$ cat src/rtl/muldiv_unit.sv
// Iterative multiply/divide unit with architectural HI/LO registers.
// One radix-2 step per cycle: shift-add for MULT/MULTU, restoring
// shift-subtract for DIV/DIVU. Signed operations run on magnitudes and
// the result signs are applied in the final cycle.
module muldiv_unit #(
   parameter int WIDTH = 32
) (
   input  logic             Clock,
   input  logic             Reset,
   input  logic             Start,
   input  logic [1:0]       Op,
   input  logic [WIDTH-1:0] RsData,
   input  logic [WIDTH-1:0] RtData,
   input  logic             HiWe,
   input  logic             LoWe,
   output logic [WIDTH-1:0] Hi,
   output logic [WIDTH-1:0] Lo,
   output logic             Busy,
   output logic             Done
);

   localparam int CW = $clog2(WIDTH);

   typedef enum logic [1:0] {S_IDLE, S_ITER, S_FIN} state_t;

   state_t                 state_q,   state_d;
   logic [CW-1:0]          cnt_q,     cnt_d;
   logic                   is_div_q,  is_div_d;
   logic                   neg_q,     neg_d;      // product / quotient negate
   logic                   rem_neg_q, rem_neg_d;  // remainder negate (dividend sign)
   logic                   div0_q,    div0_d;
   logic [WIDTH-1:0]       a_q,       a_d;        // multiplier / dividend-then-quotient
   logic [WIDTH-1:0]       b_q,       b_d;        // multiplicand / divisor magnitude
   logic [WIDTH-1:0]       rs_q,      rs_d;       // raw dividend for divide-by-zero
   logic [2*WIDTH-1:0]     acc_q,     acc_d;      // product, or remainder in low half
   logic [WIDTH-1:0]       hi_q,      hi_d;
   logic [WIDTH-1:0]       lo_q,      lo_d;
   logic                   busy_q;
   logic                   done_q;

   // Operand preparation for the accept edge
   logic             signed_op, rs_neg, rt_neg;
   logic [WIDTH-1:0] rs_mag, rt_mag;

   // One iteration step and final sign correction
   logic [2*WIDTH-1:0] mul_step;
   logic [WIDTH:0]     rem_shift;
   logic               rem_ge;
   logic [WIDTH-1:0]   rem_new;
   logic [2*WIDTH-1:0] prod_res;
   logic [WIDTH-1:0]   quot_res, rem_res;

   // Datapath: magnitudes, single radix-2 step, signed final results
   always_comb begin
      signed_op = ~Op[0];
      rs_neg    = signed_op & RsData[WIDTH-1];
      rt_neg    = signed_op & RtData[WIDTH-1];
      rs_mag    = rs_neg ? -RsData : RsData;
      rt_mag    = rt_neg ? -RtData : RtData;

      mul_step  = {acc_q[2*WIDTH-2:0], 1'b0} + (a_q[WIDTH-1] ? {{WIDTH{1'b0}}, b_q} : '0);

      rem_shift = {acc_q[WIDTH-1:0], a_q[WIDTH-1]};
      rem_ge    = (rem_shift >= {1'b0, b_q});
      rem_new   = rem_ge ? WIDTH'(rem_shift - {1'b0, b_q}) : rem_shift[WIDTH-1:0];

      prod_res  = neg_q     ? -acc_q : acc_q;
      quot_res  = neg_q     ? -a_q : a_q;
      rem_res   = rem_neg_q ? -acc_q[WIDTH-1:0] : acc_q[WIDTH-1:0];
   end

   // Next-state and register-update logic for the control FSM
   always_comb begin
      // NOTE: every _d defaults to its _q so no path through the case infers a latch.
      state_d   = state_q;
      cnt_d     = cnt_q;
      is_div_d  = is_div_q;
      neg_d     = neg_q;
      rem_neg_d = rem_neg_q;
      div0_d    = div0_q;
      a_d       = a_q;
      b_d       = b_q;
      rs_d      = rs_q;
      acc_d     = acc_q;
      hi_d      = hi_q;
      lo_d      = lo_q;

      unique case (state_q)
         S_IDLE: begin
            if (Start) begin
               // Start wins over HiWe/LoWe on the same edge.
               state_d   = S_ITER;
               cnt_d     = '0;
               acc_d     = '0;
               is_div_d  = Op[1];
               neg_d     = rs_neg ^ rt_neg;
               rem_neg_d = rs_neg;
               div0_d    = (RtData == '0);
               a_d       = rs_mag;
               b_d       = rt_mag;
               rs_d      = RsData;
            end else begin
               if (HiWe) hi_d = RsData;
               if (LoWe) lo_d = RsData;
            end
         end
         S_ITER: begin
            if (is_div_q) begin
               acc_d = {{WIDTH{1'b0}}, rem_new};
               a_d   = {a_q[WIDTH-2:0], rem_ge};
            end else begin
               acc_d = mul_step;
               a_d   = {a_q[WIDTH-2:0], 1'b0};
            end
            cnt_d = cnt_q + 1'b1;
            if (cnt_q == CW'(WIDTH-1)) state_d = S_FIN;
         end
         S_FIN: begin
            if (!is_div_q) begin
               hi_d = prod_res[2*WIDTH-1:WIDTH];
               lo_d = prod_res[WIDTH-1:0];
            end else if (div0_q) begin
               hi_d = rs_q;
               lo_d = '1;
            end else begin
               hi_d = rem_res;
               lo_d = quot_res;
            end
            state_d = S_IDLE;
         end
         default: state_d = S_IDLE;
      endcase
   end

   // State registers; reset discards any in-flight operation
   always_ff @(posedge Clock or posedge Reset) begin
      if (Reset) begin
         state_q   <= S_IDLE;
         cnt_q     <= '0;
         is_div_q  <= 1'b0;
         neg_q     <= 1'b0;
         rem_neg_q <= 1'b0;
         div0_q    <= 1'b0;
         a_q       <= '0;
         b_q       <= '0;
         rs_q      <= '0;
         acc_q     <= '0;
         hi_q      <= '0;
         lo_q      <= '0;
         busy_q    <= 1'b0;
         done_q    <= 1'b0;
      end else begin
         // NOTE: non-blocking assignments so every register samples pre-edge values.
         state_q   <= state_d;
         cnt_q     <= cnt_d;
         is_div_q  <= is_div_d;
         neg_q     <= neg_d;
         rem_neg_q <= rem_neg_d;
         div0_q    <= div0_d;
         a_q       <= a_d;
         b_q       <= b_d;
         rs_q      <= rs_d;
         acc_q     <= acc_d;
         hi_q      <= hi_d;
         lo_q      <= lo_d;
         busy_q    <= (state_d != S_IDLE);
         done_q    <= (state_q == S_FIN);
      end
   end

   assign Hi   = hi_q;
   assign Lo   = lo_q;
   assign Busy = busy_q;
   assign Done = done_q;

endmodule

$ cat config.mk
export PLATFORM = asap7
export DESIGN_NAME = muldiv_unit
export DESIGN_NICKNAME = d
export VERILOG_FILES = /design/src/rtl/muldiv_unit.sv
export SDC_FILE = /design/constraint.sdc
export NUM_CORES = 1
export LEC_CHECK = 0
export BUFFER_PORTS_ARGS = -buffer_cell BUFx4_ASAP7_75t_R
export CORE_UTILIZATION = 40
export CORNER = BC
export CTS_BUF_LIST = BUFx4_ASAP7_75t_R BUFx8_ASAP7_75t_R BUFx16f_ASAP7_75t_R
export CTS_CLUSTER_SIZE = 8
export DETAILED_ROUTE_END_ITERATION = 16
export GPL_TIMING_DRIVEN = 0
export HOLD_SLACK_MARGIN = 2.0
export SLEW_MARGIN = 20
export SYNTH_ARGS = -nofsm -noshare
export SYNTH_HDL_FRONTEND = slang
export SYNTH_SLANG_ARGS = --single-unit
$ cat constraint.sdc
# times in ps, capacitances in fF
create_clock -name Clock -period 595 [get_ports Clock]
set_clock_uncertainty 10 [all_clocks]
set_input_delay 29.75 -clock Clock [delete_from_list [all_inputs] [get_ports Clock]]
set_output_delay 29.75 -clock Clock [all_outputs]
set_load 2 [all_outputs]
==> results of run 1 <==
-- worst paths after layout --
kind                       cells past startpoint  slack (ps)               endpoint                 from
min in group asynchronous                      6          15      Lo[8]$_DFFE_PP0P_                Reset
hold reg to reg                                1          30      Hi[4]$_DFFE_PP0P_    Hi[4]$_DFFE_PP0P_
setup / recovery                              19          15  acc_q[59]$_DFFE_PP0P_  a_q[31]$_DFFE_PP0P_
hold / removal                                 4           6      Hi[6]$_DFFE_PP0P_            RsData[6]
max in group asynchronous                      7         476    b_q[31]$_DFFE_PP0P_                Reset
setup reg to reg                              19          15  acc_q[59]$_DFFE_PP0P_  a_q[31]$_DFFE_PP0P_
-- power by group --
group	total (mW)	leakage, nW	switching [mW]	internal [mW]
Combinational	5.22	204	2.43	2.79
Clock	0.795	11.0	0.293	0.503
Sequential	1.19	27.7	0.220	0.972
Total	7.21	243	2.94	4.27
-- layout by cell type, fill, tap and decap left out, drive strengths merged, types with 113 or more instances in the layout --
cell type and instances:
INV 168, OR3 125, OA21 169, DFFASRHQN 237, AND2 126, NAND2 113
XNOR2 293, TIEHI 237, AO21 230, BUF 609
-- area by class of cell --
class,count,share of cell area
tie,237,0.02634
clock inverter,3,0.001630
clock buffer,35,0.02667
multi-input combinational,1934,0.5589
inverter,166,0.01852
timing repair buffer,343,0.07687
tap,266,0.01971
buffer,231,0.04308
sequential,237,0.2283
-- worst max-delay path, stage by stage, from the launching register on --
cell and delay, ps:
DFFASRHQNx1 38, BUFx3 31, BUFx3 35, BUFx2 28, BUFx2 33, BUFx2 36, OR3x1 34, FAx1 28
INVx1 16, AO21x1 18, OA33x2 27, AO21x1 19, AO21x1 26, OA221x2 33, AO211x2 20, AO21x1 22
AO21x1 17, BUFx2 22, OR3x1 23, AO32x1 22
-- state kept, by name (all words and copies together), names as in the netlist --
| name | count |
|---|---|
| Busy | 1 |
| Done | 1 |
| Hi | 32 |
| Lo | 32 |
| a_q | 32 |
| acc_q | 64 |
| b_q | 32 |
| cnt_q | 5 |
| div0_q | 1 |
| is_div_q | 1 |
| neg_q | 1 |
| rem_neg_q | 1 |
| rs_q | 32 |
| state_q | 2 |
-- cells in the mapped netlist (all sizes together), types with 6 or more instances --
cell | n | share of area
XNOR2 | 293 | 0.14
DFFASRHQN | 237 | 0.27
BUF | 233 | 0.051
AO21 | 230 | 0.060
OA21 | 169 | 0.052
INV | 166 | 0.022
AND2 | 126 | 0.033
OR3 | 125 | 0.033
NAND2 | 113 | 0.030
NOR2 | 110 | 0.029
OR2 | 106 | 0.028
AND3 | 85 | 0.022
AO221 | 79 | 0.034
OAI21 | 77 | 0.027
OA211 | 60 | 0.021
AND4 | 48 | 0.015
OR4 | 41 | 0.013
MAJ | 39 | 0.015
XOR2 | 38 | 0.018
AO222 | 28 | 0.015
AO32 | 25 | 0.0087
OAI22 | 23 | 0.010
AOI21 | 18 | 0.0063
AOI211 | 15 | 0.0079
AND5 | 13 | 0.0045
AO22 | 12 | 0.0047
AOI22 | 12 | 0.0052
OR5 | 12 | 0.0042
OA31 | 7 | 0.0046
OA222 | 6 | 0.0031
OA22 | 6 | 0.0026
-- per-layer routing --
layer / track usage / vias to the layer above / routed length, um
M6: 0.001684 / 2 / 20
M2: 0.3245 / 16350 / 4049
M5: 0.02666 / 16 / 316
M7: 0 / - / 3
M4: 0.03955 / 256 / 1498
M1: - / 10040 / -
M3: 0.2819 / 2406 / 5466
-- stage by stage --
stage	hold WS, ps	instance area (um2)	setup TNS [ps]	std cells
floorplan	24.26	344.5	0	2807
global placement	30.04	365.4	-15078	3202
detailed placement	30.42	367.4	-247.9	3208
CTS	2.063	393.6	0	3452
global route	2.665	393.6	0	3452
finish	6.371	393.6	0	3452
-- repair_timing --
| item | 4_1_cts | 5_1_grt |
|---|---|---|
| hold buffers | 208 | 0 |
| endpoints found under the hold margin | 259 | 0 |
| resized for setup | 0 | 2 |
| setup endpoints to repair | 19 | 4 |
-- kinds of logic (layout without fill, tap and decap cells) --
family	count (synthesis)	in the layout	share of synthesized area
DFF	237	237	0.2688
AOI/OAI and AO/OA	778	778	0.2694
other	1	237	0.0001309
adders and majority gates	41	41	0.01653
xor gates and xnor gates	331	331	0.1589
and+or+nand+nor	784	784	0.2134
buffers and inverters	399	778	0.07281
==> implementation parameters, run 1 <==
Parameter                              Value

Run status
  Result of the run    complete, no violations

STA
  Top achievable clock speed    about 1700 MHz
  Least-Margin Pin Slew    between 100 and 150 ps
  Final hold violations    0
  Slack of the critical path    between 15 and 20 ps
  Setup violation total in the final timing report    0
  Post-route minimum period    579.9 ps
  Unrepaired setup endpoints after global routing    false
  Share of the clock period used by the worst path    0.9746
  Number of max-slew violations in the final report    0
  Headroom to the max-slew limit    0.6571

Yosys
  Asr flop ratio synth    1.000
  Yosys reg bits    roughly 240
  Synthesized netlist cell count    ~2600
  Netlist area before placement    334.2 um2
  Distinct cell type count of the synthesized netlist    47
  Synthesis Warnings    1
  Average instance area after synthesis    roughly 0.13 um2
  Main synth FF type    DFFASRHQNx1
  Register area share after synthesis    0.2688

Die
  Number of ports placed on the die boundary    around 140
  Core region area    slightly above 800 um2
  Die outline width    30.91 um
  Placement row count    ~110
  Vertical die dimension    30.91 um
  Initial Utilization    0.4050
  Floorplan die area    955.1 um2

Detailed routing
  DR vias    29070
  Final routed wirelength across all metal layers    between 10000 and 15000 um
  DR DRC count    0
  First DRT Iteration DRCs    695
  Detailed Routing Iterations Pass 1    5
  Drt wl/cell    roughly 3.3 um
  Vias/cell    8.420
  Count of nets left with antenna violations after detail routing    0

GRT
  Global router's overall resource usage    0.1383
  Number of global-route vias before repair    about 25000
  Pin count of the biggest net entering global routing    45
  First-pass GRT wire length    ~16000 um
  Congestion Overflow GR    0

Place
  Pre-CTS setup slack    -31.14 ps
  Total of buffers placed on input and output ports    129
  Final HPWL from detailed placement    approximately 8700 um
  RePlAce Congestion    about 0.65

Cells and area
  Area Growth Syn to Fin    17.77%
  Multi-input gate area in the final layout    between 200 and 250 um2
  Final core utilization    0.4769
  Number of diodes added for antenna fixing    0
  Register area    between 80 and 90 um2
  Final-layout fill cell count    about 4400
  Fraction of layout instances using a drive strength above 1    0.4739
  Layout Nets    approximately 3300

Clock network
  CTS buffer count    35
  Clock latency on the worst-skew pair    between 70 and 80 ps
  Num Clock Sinks    around 240
  Clock Path Buffers    3
  Root buffer cell    BUFx8
  Number of buffers added for setup after CTS    0
  Max H-tree Level    2
  TritonCTS clock tree    done
  Clock slew at the register clock pins of the worst setup and hold paths    roughly 9.0 ps

Worst setup path
  Critical path endpoint category    flop
  Data arrival time of the critical path    around 630 ps
  Kind of critical path    reg -> reg
  Data required, critical path    647 ps
  Critical path peak fanout    27
  Startpoint Class    flop

Power
  Worst IR drop on VDD    approximately 0.0049 V
  Power density over the cells    18320 mW/mm2
  Leakage component of the power    between 200 and 250 nW
  Design Power    approximately 7 mW

Hold path
  Class of the worst hold path    in -> reg

Run
  Reported max-cap violation count    0
No activity file was read; power rests on OpenSTA's default activity.
==> run 2: changes to the inputs <==
--- a/config.mk
+++ b/config.mk
@@ -13,6 +13,7 @@
 export DETAILED_ROUTE_END_ITERATION = 16
 export GPL_TIMING_DRIVEN = 0
 export HOLD_SLACK_MARGIN = 2.0
+export PLACE_DENSITY_LB_ADDON = 0.1
 export SLEW_MARGIN = 20
 export SYNTH_ARGS = -nofsm -noshare
 export SYNTH_HDL_FRONTEND = slang
==> run 2 against run 1 <==
Combinational power about the same. Non-clock buffer count down 2. Fmax about the same. Power up 0.22%. Global-route usage up 0.34 points. Cell area about the same. Clock-buffer cell count up 1. Cell count about the same. Core utilization about the same. Die area unchanged. Highest routed layer is now M5.
==> implementation parameters, run 2 (synthesized netlist as in run 1, its figures left out) <==
Parameter                              Value

GRT
  Congestion Overflow GR    0 (unchanged)
  Pin count of the biggest net entering global routing    49 (was 45)
  Number of global-route vias before repair    24700 (was 25080)
  First-pass GRT wire length    16300 um (was 16060 um)
  Global router's overall resource usage    0.1417 (was 0.1383)

Cells and area
  Commonest cells after routing, fill and taps aside    BUFx2, XNOR2x2, DFFASRHQNx1, TIEHIx1, AO21x1 (unchanged)
  Area Growth Syn to Fin    17.73% (was 17.77%)
  Post-route insts no fill    3451 (was 3452)
  Final-layout fill cell count    4435 (was 4386)
  Layout Nets    3256 (was 3258)
  Fraction of layout instances using a drive strength above 1    0.4738 (was 0.4739)
  Max reg flops    64 (unchanged)
  Number of diodes added for antenna fixing    0 (unchanged)
  Most common cell after layout, fill and taps aside    BUFx2 (unchanged)
  Final core utilization    0.4768 (was 0.4769)
  Biggest register    acc_q (unchanged)

Worst setup path
  Cells along the critical path    BUFx3, BUFx3, BUFx2, BUFx2, BUFx2, OR3x1, FAx1, INVx1, AO21x1, OA33x2, AO21x1, AO21x1, OA221x2, AO211x2, AO21x1, AO21x1, BUFx2, OR3x1, AO32x1 (unchanged)
  Reg-to-reg slack, setup    15 ps (about the same)
  Crit Reg-Reg Startpoint    a_q[31]$_DFFE_PP0P_ (unchanged)
  CP max-delay cell    DFFASRHQNx1 (unchanged)
  Critical path endpoint category    flop (unchanged)
  Highest cell delay on the worst timing path    39 ps (was 38 ps)
  Launching element of the worst setup path    a_q[31]$_DFFE_PP0P_ (unchanged)
  Data arrival time of the critical path    633 ps (was 631 ps)
  Critical path peak fanout    27 (unchanged)
  Most used cell along the critical path    AO21x1 (unchanged)
  Data required, critical path    648 ps (was 647 ps)
  Kind of critical path    reg -> reg (unchanged)
  Startpoint Class    flop (unchanged)

Die
  Die outline width    30.91 um (unchanged)
  Floorplan die area    955.1 um2 (unchanged)
  Placement row count    106 (unchanged)
  Number of ports placed on the die boundary    137 (unchanged)
  Vertical die dimension    30.91 um (unchanged)
  Initial Utilization    0.4050 (unchanged)
  Core region area    825.3 um2 (unchanged)

Place
  Final HPWL from detailed placement    8920 um (was 8698 um)
  RePlAce Congestion    0.6388 (was 0.6467)
  Instance count after placement with tap cells included    3207 (was 3208)
  Total of buffers placed on input and output ports    129 (unchanged)

Detailed routing
  DR DRC count    0 (unchanged)
  Detailed Routing Iterations Pass 1    7 (was 5)
  Vias/cell    8.450 (was 8.420)
  Final routed wirelength across all metal layers    11680 um (was 11350 um)
  First DRT Iteration DRCs    703 (was 695)
  DR vias    29160 (was 29070)
  Count of nets left with antenna violations after detail routing    0 (unchanged)
  Drt wl/cell    3.384 um (was 3.289 um)

Clock network
  Clock latency on the worst-skew pair    72 ps (was 71 ps)
  CTS buffer count    35 (unchanged)
  Num Clock Sinks    237 (unchanged)
  Max H-tree Level    2 (unchanged)
  Clock Path Buffers    3 (unchanged)
  Root buffer cell    BUFx8 (unchanged)
  Clock slew at the register clock pins of the worst setup and hold paths    9 ps (about the same)
  Number of buffers added for setup after CTS    0 (unchanged)
  TritonCTS clock tree    done (unchanged)

STA
  Post-route minimum period    579.7 ps (was 579.9 ps)
  Number of max-slew violations in the final report    0 (unchanged)
  Top achievable clock speed    1725 MHz (about the same)
  Unrepaired setup endpoints after global routing    false (unchanged)
  Final hold violations    0 (unchanged)
  Final Hold Slack    5.825 ps (was 6.371 ps)
  Headroom to the max-slew limit    0.6247 (was 0.6571)
  Share of the clock period used by the worst path    0.9742 (was 0.9746)
  Setup violation total in the final timing report    0 (unchanged)
  Least-Margin Pin Slew    120.1 ps (was 109.7 ps)

Power
  Power density over the cells    18360 mW/mm2 (was 18320 mW/mm2)
  Leakage component of the power    243.0 nW (was 243.1 nW)
  Worst IR drop on VDD    0.005078 V (was 0.004917 V)
  Design Power    7.225 mW (was 7.209 mW)

Hold path
  Class of the worst hold path    in -> reg (unchanged)
  Launch point of the worst hold path    RsData[11] (was RsData[6])

Run status
  Result of the run    complete, no violations (unchanged)

Run
  Reported max-cap violation count    0 (unchanged)
-- run 2: path summary, 6_finish.rpt --
path	cells after the start	to
hold / removal	5	a_q[11]$_DFFE_PP0P_
min in group asynchronous	6	acc_q[8]$_DFFE_PP0P_
setup reg to reg	19	acc_q[59]$_DFFE_PP0P_
max in group asynchronous	8	acc_q[55]$_DFFE_PP0P_
setup / recovery	19	acc_q[59]$_DFFE_PP0P_
hold reg to reg	1	Hi[4]$_DFFE_PP0P_
-- run 2: area by class of cell --
type,instances,area [um2],area share
clock inverter,3,0.5832,0.001482
sequential,237,89.84,0.2283
tap,266,7.757,0.01971
inverter,166,7.290,0.01853
clock buffer,36,10.82,0.02750
multi-input combinational,1934,220.0,0.5591
tie,237,10.37,0.02635
buffer,231,16.96,0.04310
timing repair buffer,341,29.86,0.07589
-- run 2: critical path: cells and delay by family (launching register included) --
kind                       cells  cell delay [ps]
buffers and inverters          7              199
DFF                            1               39
and+or+nand+nor                2               57
adders and majority gates      1               28
AOI/OAI and AO/OA              9              201
-- run 2: where the power goes --
part | switching, mW | internal [mW]
Clock | 0.293 | 0.517
Sequential | 0.221 | 0.972
Combinational | 2.43 | 2.79
-- run 2: metrics by stage --
stage,setup TNS [ps],instance area [um2],worst slack (ps)
after floorplan,0,344.5,65.65
after global placement,-15276,365.4,-83.39
after detailed placement,-272.5,367.1,-31.75
after CTS,0,393.4,6.430
after global routing,0,393.5,4.881
final,0,393.5,15.32
-- run 2: metal layers --
layer	part of all wire	track usage	up-vias	routed length [um]
M7	0	0	-	0
M6	0	0	0	0
M5	0.026	0.02503	0	298
M4	0.11	0.03436	208	1264
M3	0.49	0.2957	2230	5750
M2	0.37	0.3328	16690	4366
M1	-	-	10040	-
-- run 2: timing repair --
action | CTS | global route
hold buffers | 206 | 1
pin swaps | 0 | 0
resized for setup | 0 | 2
setup endpoints to repair | 19 | 9
cloned | 0 | 0
endpoints found under the hold margin | 192 | 1
